<file path="config.mk">
export PLATFORM = asap7
export DESIGN_NAME = mmio_timer_responder
export DESIGN_NICKNAME = d
export VERILOG_FILES = /design/src/rtl/control_types_pkg.sv /design/src/rtl/mmio_timer_pkg.sv /design/src/rtl/mtime_counter.sv /design/src/rtl/mmio_timer_responder.sv
export SDC_FILE = /design/constraint.sdc
export NUM_CORES = 1
export LEC_CHECK = 0
export BUFFER_PORTS_ARGS = -buffer_cell BUFx3_ASAP7_75t_R
export CORE_UTILIZATION = 55
export CORNER = TC
export CTS_CLUSTER_DIAMETER = 25
export CTS_CLUSTER_SIZE = 28
export DETAILED_ROUTE_END_ITERATION = 8
export GPL_TIMING_DRIVEN = 0
export MAX_ROUTING_LAYER = M5
export PLACE_DENSITY_LB_ADDON = 0.08
export REMOVE_ABC_BUFFERS = 1
export SETUP_SLACK_MARGIN = 30.0
export SYNTH_ARGS = -nofsm -noshare
export SYNTH_HDL_FRONTEND = slang
export SYNTH_SLANG_ARGS = --single-unit
</file>
<file path="constraint.sdc">
# times in ps, capacitances in fF
create_clock -name clk -period 930 [get_ports clk]
set_input_delay 139.5 -clock clk [delete_from_list [all_inputs] [get_ports clk]]
set_output_delay 139.5 -clock clk [all_outputs]
set_load 3 [all_outputs]
</file>
<file path="src/rtl/control_types_pkg.sv">
// Shared CPU control types; mem_op_t encodes data-memory access size and sign.
package control_types_pkg;

    typedef enum logic [3:0] {
        MEM_LB  = 4'd0,
        MEM_LH  = 4'd1,
        MEM_LW  = 4'd2,
        MEM_LBU = 4'd3,
        MEM_LHU = 4'd4,
        MEM_SB  = 4'd5,
        MEM_SH  = 4'd6,
        MEM_SW  = 4'd7
    } mem_op_t;

endpackage

</file>
<file path="src/rtl/mmio_timer_pkg.sv">
// Register map, field positions and byte-lane helpers for mmio_timer_responder.
package mmio_timer_pkg;
    import control_types_pkg::*;

    localparam logic [7:0] OFF_MTIME_LO = 8'h00;
    localparam logic [7:0] OFF_MTIME_HI = 8'h04;
    localparam logic [7:0] OFF_CMP_LO   = 8'h08;
    localparam logic [7:0] OFF_CMP_HI   = 8'h0C;
    localparam logic [7:0] OFF_CTRL     = 8'h10;
    localparam logic [7:0] OFF_STATUS   = 8'h14;
    localparam logic [7:0] OFF_TOHOST   = 8'h18;

    localparam int CTRL_EN_BIT       = 0;
    localparam int CTRL_IRQ_EN_BIT   = 1;
    localparam int PRESCALE_LSB      = 8;
    localparam int PRESCALE_W        = 8;
    localparam int STATUS_PEND_BIT   = 0;
    localparam int STATUS_ALIGN_BIT  = 1;

    // Only EN, IRQ_EN and PRESCALE are storage; other CTRL bits read 0.
    localparam logic [31:0] CTRL_MASK = 32'h0000_FF03;

    function automatic logic is_load(input mem_op_t op);
        logic r;
        case (op)
            MEM_LB, MEM_LH, MEM_LW, MEM_LBU, MEM_LHU: r = 1'b1;
            default:                                  r = 1'b0;
        endcase
        return r;
    endfunction

    function automatic logic is_misaligned(input mem_op_t op, input logic [1:0] boff);
        logic r;
        case (op)
            MEM_LW, MEM_SW:          r = (boff != 2'b00);
            MEM_LH, MEM_LHU, MEM_SH: r = boff[0];
            default:                 r = 1'b0;
        endcase
        return r;
    endfunction

    function automatic logic [31:0] lane_extract(input logic [31:0] word, input mem_op_t op,
                                                 input logic [1:0] boff);
        logic [7:0]  b;
        logic [15:0] h;
        logic [31:0] r;
        case (boff)
            2'd0:    b = word[7:0];
            2'd1:    b = word[15:8];
            2'd2:    b = word[23:16];
            2'd3:    b = word[31:24];
            default: b = 8'h00;
        endcase
        h = boff[1] ? word[31:16] : word[15:0];
        case (op)
            MEM_LB:  r = {{24{b[7]}}, b};
            MEM_LBU: r = {24'h00_0000, b};
            MEM_LH:  r = {{16{h[15]}}, h};
            MEM_LHU: r = {16'h0000, h};
            MEM_LW:  r = word;
            default: r = 32'h0000_0000;
        endcase
        return r;
    endfunction

    function automatic logic [31:0] lane_merge(input logic [31:0] old, input logic [31:0] wdata,
                                               input mem_op_t op, input logic [1:0] boff);
        logic [31:0] r;
        r = old;
        case (op)
            MEM_SB: begin
                case (boff)
                    2'd0:    r[7:0]   = wdata[7:0];
                    2'd1:    r[15:8]  = wdata[7:0];
                    2'd2:    r[23:16] = wdata[7:0];
                    2'd3:    r[31:24] = wdata[7:0];
                    default: r        = old;
                endcase
            end
            MEM_SH: begin
                if (boff[1]) r[31:16] = wdata[15:0];
                else         r[15:0]  = wdata[15:0];
            end
            MEM_SW:  r = wdata;
            default: r = old;
        endcase
        return r;
    endfunction

endpackage

</file>
<file path="src/rtl/mtime_counter.sv">
// Prescaled 64-bit machine timer with independent lo/hi load ports.
module mtime_counter (
    input  logic        clk,
    input  logic        rst_n,
    input  logic        en_i,
    input  logic [7:0]  prescale_i,
    input  logic        ld_lo_i,
    input  logic        ld_hi_i,
    input  logic [31:0] ld_data_i,
    output logic [63:0] mtime_o,
    output logic        tick_o
);
    logic [7:0]  pcnt_q, pcnt_d;
    logic [63:0] mtime_q, mtime_d;
    logic        tick_s;

    // Prescaler and counter next state; a load freezes the half it does not write.
    always_comb begin
        tick_s = en_i && (pcnt_q == prescale_i);
        pcnt_d = pcnt_q;
        if (en_i) begin
            pcnt_d = tick_s ? 8'h00 : (pcnt_q + 8'h01);
        end else begin
            pcnt_d = pcnt_q;
        end
        mtime_d = mtime_q;
        if (ld_lo_i || ld_hi_i) begin
            mtime_d[31:0]  = ld_lo_i ? ld_data_i : mtime_q[31:0];
            mtime_d[63:32] = ld_hi_i ? ld_data_i : mtime_q[63:32];
        end else if (tick_s) begin
            mtime_d = mtime_q + 64'd1;
        end else begin
            mtime_d = mtime_q;
        end
    end

    // State registers.
    always_ff @(posedge clk or negedge rst_n) begin
        if (!rst_n) begin
            pcnt_q  <= 8'h00;
            mtime_q <= 64'd0;
        end else begin
            pcnt_q  <= pcnt_d;
            mtime_q <= mtime_d;
        end
    end

    assign mtime_o = mtime_q;
    assign tick_o  = tick_s;

endmodule

</file>
<file path="src/rtl/mmio_timer_responder.sv">
// MMIO timer/compare/tohost responder on the data-memory bus.
// Define MMIO_TIMER_ALIGN_CHECK_EN to drop misaligned accesses and flag ALIGN_ERR.
module mmio_timer_responder
    import control_types_pkg::*;
    import mmio_timer_pkg::*;
#(
    parameter logic [31:0] BASE_ADDR    = 32'h1000_0000,
    parameter logic [63:0] MTIMECMP_RST = 64'hFFFF_FFFF_FFFF_FFFF
) (
    input  logic        clk,
    input  logic        resetn,
    input  logic        wr_en,
    input  mem_op_t     mem_ctrl,
    input  logic [31:0] addr,
    input  logic [31:0] data_in,
    output logic [31:0] data_out,
    output logic        mmio_hit,
    output logic        irq_timer
);
    logic [7:0]  word_off_s;
    logic [1:0]  boff_s;
    logic        misalign_s, align_set_s, wr_hit_s, ld_hit_s;
    logic        wr_mlo_s, wr_mhi_s, wr_clo_s, wr_chi_s, wr_ctrl_s, wr_stat_s, wr_host_s;
    logic [31:0] raw_word_s, rd_word_s, merged_s, clr_s;
    logic [63:0] mtime_s;
    logic        cnt_tick_unused_s;
    logic        en_s, irq_en_s, cmp_hit_s;

    logic [63:0] cmp_q;
    logic [31:0] ctrl_q, tohost_q, shadow_q;
    logic        pend_q, align_q, irq_q;

    assign mmio_hit   = (addr[31:8] == BASE_ADDR[31:8]);
    assign word_off_s = {addr[7:2], 2'b00};
    assign boff_s     = addr[1:0];

`ifdef MMIO_TIMER_ALIGN_CHECK_EN
    assign misalign_s  = is_misaligned(mem_ctrl, boff_s);
    assign align_set_s = wr_en && mmio_hit && misalign_s;
`else
    assign misalign_s  = 1'b0;
    assign align_set_s = 1'b0;
`endif

    assign wr_hit_s  = wr_en && mmio_hit && !misalign_s;
    assign ld_hit_s  = !wr_en && mmio_hit && is_load(mem_ctrl);
    assign wr_mlo_s  = wr_hit_s && (word_off_s == OFF_MTIME_LO);
    assign wr_mhi_s  = wr_hit_s && (word_off_s == OFF_MTIME_HI);
    assign wr_clo_s  = wr_hit_s && (word_off_s == OFF_CMP_LO);
    assign wr_chi_s  = wr_hit_s && (word_off_s == OFF_CMP_HI);
    assign wr_ctrl_s = wr_hit_s && (word_off_s == OFF_CTRL);
    assign wr_stat_s = wr_hit_s && (word_off_s == OFF_STATUS);
    assign wr_host_s = wr_hit_s && (word_off_s == OFF_TOHOST);

    assign en_s      = ctrl_q[CTRL_EN_BIT];
    assign irq_en_s  = ctrl_q[CTRL_IRQ_EN_BIT];
    assign cmp_hit_s = en_s && (mtime_s >= cmp_q);

    mtime_counter u_mtime (
        .clk        (clk),
        .rst_n      (resetn),
        .en_i       (en_s),
        .prescale_i (ctrl_q[PRESCALE_LSB +: PRESCALE_W]),
        .ld_lo_i    (wr_mlo_s),
        .ld_hi_i    (wr_mhi_s),
        .ld_data_i  (merged_s),
        .mtime_o    (mtime_s),
        .tick_o     (cnt_tick_unused_s)
    );

    // Register read mux; writes merge against live values, loads of MTIME_HI see the snapshot.
    always_comb begin
        case (word_off_s)
            OFF_MTIME_LO: raw_word_s = mtime_s[31:0];
            OFF_MTIME_HI: raw_word_s = mtime_s[63:32];
            OFF_CMP_LO:   raw_word_s = cmp_q[31:0];
            OFF_CMP_HI:   raw_word_s = cmp_q[63:32];
            OFF_CTRL:     raw_word_s = ctrl_q;
            OFF_STATUS:   raw_word_s = {30'h0, align_q, pend_q};
            OFF_TOHOST:   raw_word_s = tohost_q;
            default:      raw_word_s = 32'h0000_0000;
        endcase
        if (word_off_s == OFF_MTIME_HI) begin
            rd_word_s = shadow_q;
        end else begin
            rd_word_s = raw_word_s;
        end
        merged_s = lane_merge(raw_word_s, data_in, mem_ctrl, boff_s);
        clr_s    = lane_merge(32'h0000_0000, data_in, mem_ctrl, boff_s);
        if (ld_hit_s && !misalign_s) begin
            data_out = lane_extract(rd_word_s, mem_ctrl, boff_s);
        end else begin
            data_out = 32'h0000_0000;
        end
    end

    // Software-visible registers; a new compare/alignment event outranks a same-cycle W1C.
    always_ff @(posedge clk or negedge resetn) begin
        if (!resetn) begin
            cmp_q    <= MTIMECMP_RST;
            ctrl_q   <= 32'h0000_0000;
            tohost_q <= 32'h0000_0000;
            shadow_q <= 32'h0000_0000;
            pend_q   <= 1'b0;
            align_q  <= 1'b0;
            irq_q    <= 1'b0;
        end else begin
            if (wr_clo_s)  cmp_q[31:0]  <= merged_s;
            if (wr_chi_s)  cmp_q[63:32] <= merged_s;
            if (wr_ctrl_s) ctrl_q       <= merged_s & CTRL_MASK;
            if (wr_host_s) tohost_q     <= merged_s;
            if (ld_hit_s && (word_off_s == OFF_MTIME_LO)) shadow_q <= mtime_s[63:32];
            pend_q  <= cmp_hit_s   || (pend_q  && !(wr_stat_s && clr_s[STATUS_PEND_BIT]));
            align_q <= align_set_s || (align_q && !(wr_stat_s && clr_s[STATUS_ALIGN_BIT]));
            irq_q   <= pend_q && irq_en_s;
        end
    end

    assign irq_timer = irq_q;

endmodule

</file>
==> Word level (Yosys, flattened, before mapping) <==
Cells that the tools add are included.
{ "totals": {"register_bits": 213, "input_bits": 71, "word_cells": 86} }
{ "op_classes": {"n_addsub": 2, "order_cmp": 1, "n_eq_ne": 20, "muxes": 22, "n_reduce_logical": 30} }
{ "op_table": {"columns": ["op", "n"], "rows": [
  ["32-bit one-hot mux with 7 select lines", 1],
  ["32-bit one-hot mux with 5 select lines", 1],
  ["32-bit 2-to-1 mux", 4],
  ["64-bit 2-to-1 mux", 2],
  ["32-bit one-hot mux with 3 select lines", 1],
  ["64-bit by 1-bit adder with 64-bit output, second input constant", 1],
  ["64-bit greater-or-equal comparator", 1],
  ["16-bit 2-to-1 mux", 3],
  ["8-bit 2-to-1 mux", 5],
  ["8-bit one-hot mux with 4 select lines", 1],
  ["24-bit by 21-bit == test with 1-bit output, second input constant", 1],
  ["6-bit by 3-bit == test with 1-bit output, second input constant", 3],
  ["1-bit logical AND", 18],
  ["4-bit by 3-bit == test with 1-bit output, second input constant", 4],
  ["6-bit by 2-bit == test with 1-bit output, second input constant", 2],
  ["8-bit by 1-bit adder with 8-bit output, second input constant", 1],
  ["4-bit by 2-bit == test with 1-bit output, second input constant", 2],
  ["8-bit == test", 1],
  ["8-bit logical NOT", 1],
  ["6-bit by 1-bit == test with 1-bit output, second input constant", 1],
  ["2-bit one-hot mux with 3 select lines", 1],
  ["5-bit OR reduction", 1],
  ["2-bit == test, second input constant", 2],
  ["4-bit by 1-bit == test with 1-bit output, second input constant", 1],
  ["10 further kinds", 16]
]} }

==> Depth between registers and ports, before layout <==
Gate-level depths: netlist (run 1).
{ "logic_depth": {"word_depth": 7, "mapped_depth": 12} }

==> Modules after synthesis <==
A second synthesis (run 1) with hierarchy kept.
{ "hier_totals": {"cells_unflattened": 1777, "area_unflattened_um2": 235.146} }
{ "modules_own_cells": {"columns": ["module", "n_inst", "cells_each", "area_per_inst_um2", "seq_area_each_um2"], "rows": [
  ["mmio_timer_responder", 1, 1181, 158.645, 53.450],
  ["mtime_counter", 1, 596, 76.501, 27.294]
]} }

==> Least setup slack after synthesis (run 1) <==
Ideal clock, no wire load.
{ "synth_timing": {"path_kind": "input to output", "startpoint": "input addr[3]", "endpoint": "output data_out[21]", "arrival_ps": 456.0, "required_time_ps": 790.5, "setup_slack_ps": 334.5, "cell_stages": 10, "n_path_buf": 3, "path_cell_list": "OR3x1 > BUFx2 > OR4x1 > BUFx2 > AND3x1 > AO21x1 > OAI21x1 > AO32x1 > BUFx2 > OA21x2"} }
{ "synth_via": {"elab_chain_len": 6} }
{ "synth_rtl": {"columns": ["element", "line", "text"], "rows": [
  ["from (decl)", "mmio_timer_responder.sv:14", "input logic [31:0] addr,"],
  ["6-bit by 3-bit == test with 1-bit output (tied with other cells)", "mmio_timer_responder.sv:73", "case (word_off_s)"],
  ["32-bit one-hot mux with 7 select lines", "mmio_timer_responder.sv:73", null],
  ["32-bit 2-to-1 mux (*)", "mmio_timer_responder.sv:83", "if (word_off_s == OFF_MTIME_HI) begin"],
  ["8-bit one-hot mux with 4 select lines / 16-bit 2-to-1 mux (equally long branches)", "mmio_timer_pkg.sv:47, mmio_timer_pkg.sv:54", null],
  ["32-bit one-hot mux with 5 select lines (*)", "mmio_timer_pkg.sv:55", "case (op)"],
  ["32-bit 2-to-1 mux (*)", "mmio_timer_responder.sv:90", "if (ld_hit_s && !misalign_s) begin"],
  ["to (decl)", "mmio_timer_responder.sv:16", "output logic [31:0] data_out,"]
]} }
Every way passes the cells marked *; elsewhere a longest branch is shown, timed or not.

==> Worst setup path in the final report (run 1) <==
{ "layout_timing": {"startpoint": "input addr[6]", "endpoint": "output data_out[24]"} }
The elaborated chain is that of the path after synthesis.

==> metrics.yaml, run 1 <==
synthesis:
  synth_top_area_share_pct: 35.5
  synth_seq_cells: 213
  synthFlopType: "DFFASRHQNx1"
  synth_area_leaders: "DFFASRHQNx1 36%, OA21x2 6.6%, AO21x1 6.2%"
  avgSynthCellArea_sq_um: 0.134
  syn_area_sq_um: 227
  syn-instance-count: 1692
  synth.yosys.seq_area_share_pct: 35.5
  async_reset_ff_share_pct: 100
  synth_cell_types: 37
  yosys.area.top_type: "DFFASRHQNx1"
  ys_top_cells_by_count: "213 x DFFASRHQNx1, 160 x AO21x1, 148 x OA21x2"
  ys_warn_count: 1
  yosysMostFrequentCell: "DFFASRHQNx1"
cells_and_area:
  final_util_pct: 60.8
  drive_gt1_share_pct: 31.1
  final_nets: 1995
  area_growth_pct: 10.0
  antenna-diode-count: 0
timing:
  finalCritPeriodShare_pct: 79.2
  slew_headroom_pct: 8.27
  finalSetupTns_ps: 0
  tightest_slew_ps: 294
  slew_viol_final: 0
  setup_viol: 0
  hold_viol: 0
  finClkSkew_ps: 8.63
  rsz0062_at_grt: "no"
  max_freq_mhz: 1360
  finalCriticalPeriod_ps: 737
critical_path:
  regToRegSetupSlack_ps: 400
  cp.arrival_ps: 597
  end_kind: "output port"
  cp.required_ps: 791
  startpoint_type: "input port"
  crit_fanout: 16
  crit_type: "input port to output port"
clock_network:
  clockRootBuffer: "BUFx4"
  hold_buffers: 0
  ctsLongestPathBuffers: 3
  clk_latency_ps: 95
  cts-buffers-inserted: 11
  cts_sinks: 213
  cts.repair.resized: 0
  cts_tree: "built"
  path_clk_slew_ps: 34
  postCtsSetupBuffers: 0
  h-tree-depth: 1
place:
  dp_hpwl_mm: 5.13
  port_buffers: 104
  place_congestion: 0.729
worst_hold_path:
  worstHoldPathType: "input port to async pin"
global_route:
  grt_overflow: 0
  grt_pass1_vias: 15984
  grt_util_all_layers_pct: 20.9
  grt_pass1_wl_mm: 9.95
  grt_max_degree: 83
drt:
  via_per_inst: 9.18
  drt_iter0_markers: 586
  drcViolationCount: 0
  antenna_left: 0
  wl_per_cell_um: 3.31
  totalWireLength_mm: 6.85
  vias: 19035
  drt_pre_antenna_iters: 4
pwr:
  ir_drop_v: 0.00107
  leakage_nw: 243
  pwr_density_cell_mw_per_mm2: 1450
floorplan:
  ios: 105
  coreArea_sq_um: 411
  die_height_um: 22.3
  initial_core_util_pct: 55.3
  die_area_sq_um: 499
  placementRows: 75
  die_x_um: 22.3
outcome:
  status: "finished clean"
run:
  cap_violations: 0
where the power goes:
part	internal (W)	leakage, nW	switching, W	total, W
registers	0.000191	37.7	0.00000000387	0.000191
logic	0.0000153	202	0.0000332	0.0000487
clock network	0.0000371	2.48	0.0000870	0.000124
total	0.000243	243	0.000120	0.000363
metrics by stage:
stage | instance area, sq um | cells | worst slack [ps] | hold WS [ps] | power, W
floorplan | 226 | 1766 | 200 | 53.2 | 0.000222
global placement | 240 | 2020 | 61.0 | 56.8 | 0.000244
detailed placement | 247 | 2057 | 143 | 56.3 | 0.000245
CTS | 249 | 2069 | 143 | 52.9 | 0.000362
global route | 250 | 2073 | 187 | 42.1 | 0.000371
finish | 250 | 2073 | 193 | 40.6 | 0.000363
cells in the final DEF (no fill, tap or decap), drive strengths merged, types with 3 or more instances in the layout:
cell type  count
OA211         23
AND3          51
AO221          9
OA22          42
INV          127
AOI22         39
AO21         160
NOR2          72
AO22          38
OA222         26
OAI22         24
AOI221         6
OR4           46
AND5           3
OA21         148
AND2          81
AOI21         81
DFFASRHQN    213
XNOR2         31
OAI21         28
XOR2          15
MAJ           17
BUF          156
AO32          23
AND4          12
OR2           44
TIEHI        213
AO222         10
NAND2        111
OR5           21
OR3           50
sequential cells by signal, summed over array words and instances, names as in the netlist:
register / count
cmp_q: 64
u_mtime.mtime_o: 64
shadow_q: 32
tohost_q: 32
ctrl_q: 10
u_mtime.pcnt_q: 8
align_q: 1
irq_timer: 1
pend_q: 1
final cells by class:
| type | count | area (sq um) |
|---|---|---|
| Clock buffer | 11 | 1.71 |
| Clock inverter | 1 | 0.321 |
| Fill cell | 2257 | 161 |
| Inverter | 127 | 5.55 |
| Multi-Input combinational cell | 1213 | 131 |
| Sequential cell | 213 | 80.7 |
| Tap cell | 150 | 4.37 |
| Tie cell | 213 | 9.32 |
| Timing Repair Buffer | 145 | 17.3 |
worst paths after layout:
check	to	depth (start not counted)	from
setup / recovery	data_out[24]	11	addr[6]
hold / removal	u_mtime.pcnt_q[2]	1	resetn
setup reg to reg	u_mtime.mtime_o[57]	8	u_mtime.mtime_o[0]
hold reg to reg	align_q	1	align_q
max in group asynchronous	cmp_q[25]	2	resetn
min in group clk	align_q	1	align_q
critical path: stages:
cell     delay [ps]
BUFx3            15
OR2x2            25
OR5x1            93
BUFx6f           44
OA22x2           35
AND3x1           18
AO21x1           37
OAI21x1          26
AO32x1           81
OA21x2           44
BUFx3            22
logic make-up after synthesis:
family	Yosys count	synth area share, %
AO/OA/AOI/OAI	658	33.7
XOR/XNOR	46	3.24
adder cells (fa/ha/maj)	17	0.981
buffers and inverters	265	6.91
flip-flops	213	35.5
other	1	0.0192
AND/OR/NAND/NOR	492	19.7
routing by layer:
metal  vias to the layer above  part of all wire [%]  wire length [um]  track usage [%]
M4                         178                    16              1080             5.11
M7                           -                     0                 0                -
M6                           0                     0                 0                -
M3                        1843                    47              3230             31.5
M1                        6374                     -                 -                -
M2                       10640                    34              2360             39.4
M5                           0                   2.7               182             2.66
(Power assumes the default switching activity.)
==> run 2, diff against run 1 <==
==> constraint.sdc (replaced) <==
# times in ps, capacitances in fF
create_clock -name clk -period 660 [get_ports clk]
set_input_delay 99 -clock clk [delete_from_list [all_inputs] [get_ports clk]]
set_output_delay 99 -clock clk [all_outputs]
set_load 3 [all_outputs]
==> run 2 against run 1 <==
Compared with the run above:
- register-to-register slack worse by 280 ps
- sequential share of layout area hardly changed
- clock skew is 1.6 ps higher
- routed wire length is 1.8% higher
- clock power is 42% higher
- critical path depth stayed put
- cell count hardly changed
- worst setup slack worse by 160 ps
- sequential power is 41% higher
- first-iteration DRC count is 17% higher
- global-route usage is 0.31 points higher
- combinational power is 42% higher
- largest cell class unchanged
==> metrics.yaml, run 2 (synthesized netlist as in run 1, its figures left out) <==
timing:
  tightest_slew_ps: 278  # -15.4 ps
  slew_headroom_pct: 13.1  # +4.8 points
  finalSetupTns_ps: 0  # unchanged
  finalCritPeriodShare_pct: 94.5
  max_freq_mhz: 1600
  setup_ws_ps: 36.0  # -157 ps
  setup_viol: 0  # unchanged
  hold_viol: 0  # unchanged
  hold_slack_ps: 2.23  # -38.4 ps
  finClkSkew_ps: 10.2  # +1.61 ps
  finalCriticalPeriod_ps: 624
  slew_viol_final: 0  # unchanged
  rsz0062_at_grt: "no"
pwr:
  power.internal_w: 0.000342  # +41%
  power_frac_comb_pct: 13.5  # about the same
  ir_drop_v: 0.00150  # +41%
  p_seq_share_pct: 52.3  # -0.2 points
  pwr_density_cell_mw_per_mm2: 2050  # +41%
  swShare_pct: 33.3  # +0.20 points
  p_sw_w: 0.000171  # +42%
  p_clk_share_pct: 34.2  # about the same
  leakage_nw: 242  # -0.22%
global_route:
  grt_max_degree: 83  # unchanged
  grt_util_all_layers_pct: 21.2  # +0.31 points
  m2_usage_pct: 39.7  # +0.29 points
  grtUsagem3_pct: 31.8  # +0.36 points
  grt_overflow: 0  # unchanged
  grt_pass1_wl_mm: 10.1  # +1.0%
  grt_pass1_vias: 15970  # -0.088%
  grt_busiest_layer: "M2"
  grt_use_m4_pct: 5.44  # +0.32 points
clock_network:
  cts_tree: "built"
  clockRootBuffer: "BUFx4"
  path_clk_slew_ps: 31  # -3 ps
  ctsLongestPathBuffers: 3  # unchanged
  cts_sinks: 213  # unchanged
  h-tree-depth: 1  # unchanged
  hold_buffers: 0  # unchanged
  cts-buffers-inserted: 11  # unchanged
  clk_latency_ps: 97  # +2 ps
cells_and_area:
  drive_gt1_share_pct: 31.2  # +0.12 points
  antenna-diode-count: 0  # unchanged
  layout_common_cells: "213 x DFFASRHQNx1, 213 x TIEHIx1, 160 x AO21x1"
  design_area_sq_um: 250  # about the same
  area_growth_pct: 9.97  # about the same
  final_util_pct: 60.8  # about the same
  final_nets: 1994  # -0.050%
outcome:
  status: "finished clean"
floorplan:
  ios: 105  # unchanged
  die_height_um: 22.3  # unchanged
  coreArea_sq_um: 411  # unchanged
  placementRows: 75  # unchanged
  die_area_sq_um: 499  # unchanged
  initial_core_util_pct: 55.3  # unchanged
  die_x_um: 22.3  # unchanged
drt:
  antenna_left: 0  # unchanged
  drt_pre_antenna_iters: 5  # +1
  totalWireLength_mm: 6.97  # +1.8%
  drt_iter0_markers: 683  # +17%
  via_per_inst: 9.28  # +1.0%
  drcViolationCount: 0  # unchanged
  wl_per_cell_um: 3.37  # +1.8%
  vias: 19222  # +0.98%
worst_hold_path:
  worstHoldPathType: "input port to async pin"
critical_path:
  end_kind: "output port"
  cp.arrival_ps: 525  # -72 ps
  startpoint_type: "input port"
  crit_type: "input port to output port"
  crit_fanout: 16  # unchanged
  worstRegToRegCells: 8  # unchanged
  cp.required_ps: 561  # -229 ps
place:
  dp_hpwl_mm: 5.13  # unchanged
  port_buffers: 104  # unchanged
  placed_cell_area_sq_um: 247  # unchanged
  place_congestion: 0.729  # unchanged
  dp_slack_ps: -45.7  # -189 ps
run:
  cap_violations: 0  # unchanged
-- run 2: cell types whose count changed in the layout (fill, tap and decap cells not counted) --
cell and delta:
OR5x2 +2, AO32x1 -1, OR5x1 -1, AO32x2 +1, BUFx6f -2, AND4x1 -1, AND4x2 +1
-- run 2: path summary, 6_finish.rpt --
check | from | endpoint | slack (ps)
worst max-delay path | addr[6] | data_out[24] | 36
worst min-delay path | resetn | u_mtime.pcnt_q[2] | 2
worst max register to register | u_mtime.mtime_o[0] | u_mtime.mtime_o[57] | 124
worst min register to register | align_q | align_q | 57
max in group asynchronous | resetn | cmp_q[59] | 449
min in group clk | data_in[1] | align_q | 22
-- run 2: what timing repair did --
action	4_1_cts	5_1_grt
gates resized for setup	2	2
setup buffers	0	0
pin swaps	1	0
cloned	1	0
setup endpoints to repair	27	17
-- run 2: stage by stage --
step / instances / power, W
after floorplan: 1766 / 0.000313
after global placement: 2020 / 0.000344
after detailed placement: 2057 / 0.000345
after CTS: 2070 / 0.000510
after global routing: 2072 / 0.000523
final: 2072 / 0.000513
-- run 2: layout make-up --
| cell class | count | area, sq um |
|---|---|---|
| tap | 150 | 4.37 |
| inverter | 127 | 5.55 |
| sequential | 213 | 80.7 |
| clock buffer | 11 | 1.71 |
| fill | 2266 | 161 |
| tie | 213 | 9.32 |
| multi-input combinational | 1214 | 131 |
| timing repair buffer | 143 | 17.0 |
| clock inverter | 1 | 0.321 |
-- run 2: critical path: stages --
cell and delay, ps:
BUFx3 15, OR2x2 32, OR5x2 86, BUFx6f 37, OA22x2 36, AND3x1 19
AO21x1 37, OAI21x1 26, AO32x2 62, OA21x2 36, BUFx3 21
-- run 2: power groups by stage --
stage / Sequential (W) / Combinational (W) / Clock (W)
floorplan: 0.000278 / 0.0000346 / 0
global placement: 0.000280 / 0.0000642 / 0
detailed placement: 0.000278 / 0.0000667 / 0
CTS: 0.000269 / 0.0000673 / 0.000174
global route: 0.000268 / 0.0000714 / 0.000183
finish: 0.000269 / 0.0000691 / 0.000176
-- run 2: per-layer routing --
| metal | vias to the layer above | routed length [um] |
|---|---|---|
| M1 | 6376 | - |
| M3 | 1917 | 3280 |
| M2 | 10708 | 2360 |
| M7 | - | 0 |
| M5 | 0 | 212 |
| M6 | 0 | 0 |
| M4 | 221 | 1120 |
==> run 3, diff against run 2 <==
--- a/config.mk
+++ b/config.mk
@@ -6,7 +6,9 @@
 export NUM_CORES = 1
 export LEC_CHECK = 0
 export BUFFER_PORTS_ARGS = -buffer_cell BUFx3_ASAP7_75t_R
-export CORE_UTILIZATION = 55
+export CELL_PAD_IN_SITES_DETAIL_PLACEMENT = 1
+export CELL_PAD_IN_SITES_GLOBAL_PLACEMENT = 2
+export CORE_UTILIZATION = 38
 export CORNER = TC
 export CTS_CLUSTER_DIAMETER = 25
 export CTS_CLUSTER_SIZE = 28
==> run 3 against run 2 <==
Compared with the run above:
- clock skew rose by 1.3 ps
- sequential power about the same
- worst setup slack better by 13 ps
- maximum frequency rose by 2.2%
- highest routed layer unchanged
- critical path depth unchanged
- register-to-register slack got worse by 8 ps
- via count is 0.95% lower
- total power rose by 12%
- count of clock-buffer cells in the layout is the same
- non-clock buffer count grew 4
- clock power increased by 35%
- hold slack better by 15 ps
==> metrics.yaml, run 3 (synthesized netlist as in run 1, its figures left out) <==
drt:
  drt_pre_antenna_iters: 4  # -1
  totalWireLength_mm: 8.03  # +15%
  vias: 19040  # -0.95%
  drt_iter0_markers: 485  # -29%
  wl_per_cell_um: 3.82  # +13%
  via_per_inst: 9.05  # -2.5%
  drcViolationCount: 0  # unchanged
  antenna_left: 0  # unchanged
place:
  port_buffers: 104  # unchanged
  place_congestion: 0.688  # -5.6%
  dp_hpwl_mm: 6.04  # +18%
  placed_cell_area_sq_um: 249  # +0.60%
outcome:
  status: "finished clean"
critical_path:
  cp_cell_sequence: "BUFx3 -> OR2x2 -> OR5x2 -> BUFx6f -> OA22x2 -> AND3x1 -> AO21x1 -> OAI21x1 -> AO32x2 -> OA21x2 -> BUFx3"
  critical_path.max_stage_delay_ps: 84  # -3 ps
  startpoint_type: "input port"
  cp.arrival_ps: 512  # -13 ps
  path_buf_inv: 3  # unchanged
  crit_fanout: 16  # unchanged
  cp-startpoint: "addr[6]"
  critPathTopFamily: "compound AO/OA/AOI/OAI gates"
  r2r-start: "u_mtime.mtime_o[0]"
  cp.required_ps: 561  # about the same
  cp_common_cell: "BUFx3"
  end_kind: "output port"
  crit_type: "input port to output port"
  slowest_stage: "OR5x2"
floorplan:
  ios: 105  # unchanged
  coreArea_sq_um: 593  # +44%
  die_height_um: 26.5  # +18%
  die_x_um: 26.5  # +18%
  placementRows: 90  # +20%
  initial_core_util_pct: 38.3  # -17 points
  die_area_sq_um: 700  # +40%
clock_network:
  cts-buffers-inserted: 11  # unchanged
  cts_sinks: 213  # unchanged
  ctsLongestPathBuffers: 3  # unchanged
  postCtsSetupBuffers: 0  # unchanged
  hold_buffers: 0  # unchanged
  clk_latency_ps: 85  # -12 ps
  h-tree-depth: 1  # unchanged
  clockRootBuffer: "BUFx8"
  path_clk_slew_ps: 17  # -13 ps
  cts_tree: "built"
timing:
  hold_slack_ps: 17.6  # +15.4 ps
  hold_viol: 0  # unchanged
  slew_headroom_pct: 10.9  # -2.2 points
  setup_viol: 0  # unchanged
  tightest_slew_ps: 285  # +7.01 ps
  finClkSkew_ps: 11.6  # +1.34 ps
  slew_viol_final: 0  # unchanged
  finalCritPeriodShare_pct: 92.6  # -2.0 points
  rsz0062_at_grt: "no"
  finalCriticalPeriod_ps: 611  # -13.1 ps
  max_freq_mhz: 1640  # +2.2%
pwr:
  leakage_nw: 246  # +1.7%
  ir_drop_v: 0.00172  # +15%
  pwr_density_cell_mw_per_mm2: 2280  # +11%
global_route:
  grt_max_degree: 78  # -6.0%
  grt_overflow: 0  # unchanged
  grt_pass1_wl_mm: 11.3  # +13%
  grt_util_all_layers_pct: 17.5  # -3.7 points
  grt_pass1_vias: 16531  # +3.5%
worst_hold_path:
  worstHoldPathType: "input port to async pin"
cells_and_area:
  final_util_pct: 42.6  # -18 points
  antenna-diode-count: 0  # unchanged
  layout_common_cells: "213 x DFFASRHQNx1, 213 x TIEHIx1, 160 x AO21x1"
  drive_gt1_share_pct: 31.4  # +0.21 points
  area_growth_pct: 11.2
  num-fill-cells: 3695  # +63%
  final_nets: 1997  # +0.15%
  design_area_sq_um: 253  # +1.1%
run:
  cap_violations: 0  # unchanged
==> run 3: routing by layer <==
metal	routed length [um]	vias up	part of all wire, %	track usage [%]
M7	0	-	0	-
M4	744	121	9.3	3.22
M5	143	0	1.8	1.73
M3	3900	1184	49	27.4
M2	3250	11357	40	32.8
M1	-	6378	-	-
M6	0	0	0	-
==> run 3: worst paths after layout <==
kind / endpoint / slack, ps / cells after the start
worst min register to register: shadow_q[7] / 57 / 1
worst min-delay path: shadow_q[28] / 18 / 1
max in group asynchronous: cmp_q[15] / 418 / 2
min in group clk: align_q / 41 / 2
worst max-delay path: data_out[23] / 49 / 11
worst max register to register: u_mtime.mtime_o[57] / 116 / 8
==> run 3: worst reg2reg max path, stage delays in order, from the launching register on <==
cell and delay, ps:
DFFASRHQNx1 89, OR5x1 75, OR4x2 71, OR4x2 73
OR4x1 72, OR3x1 61, OR3x1 41, AOI21x1 19
OA22x2 27
==> run 3: timing repair <==
item | 4_1_cts | 5_1_grt
cloned | 0 | 0
gates resized for setup | 2 | 4
endpoints found under the setup margin | 16 | 21
==> run 3: metrics by stage <==
| stage | power (W) | TNS [ps] | setup slack [ps] | instances |
|---|---|---|---|---|
| after CTS | 0.000580 | 0 | 34.9 | 2103 |
| after global placement | 0.000346 | -14816 | -166 | 2050 |
| final | 0.000577 | 0 | 49.2 | 2105 |
| after detailed placement | 0.000348 | 0 | 8.74 | 2091 |
| after floorplan | 0.000313 | 0 | 11.4 | 1766 |
| after global routing | 0.000592 | 0 | 40.5 | 2105 |
==> run 3: final cells by class <==
| type | instances | area (sq um) | share of cell area, % |
|---|---|---|---|
| Multi-Input combinational cell | 1213 | 131 | 51.8 |
| Sequential cell | 213 | 80.7 | 31.9 |
| Timing Repair Buffer | 147 | 17.5 | 6.93 |
| Tie cell | 213 | 9.32 | 3.69 |
| Inverter | 127 | 5.55 | 2.20 |
| Tap cell | 180 | 5.25 | 2.08 |
| Clock buffer | 11 | 3.09 | 1.22 |
| Clock inverter | 1 | 0.321 | 0.127 |
==> run 3: where the power goes <==
group | internal [W] | leakage (nW) | switching (W)
Clock | 0.000102 | 5.02 | 0.000135
Sequential | 0.000270 | 37.7 | 0.00000000540
Combinational | 0.0000216 | 203 | 0.0000487
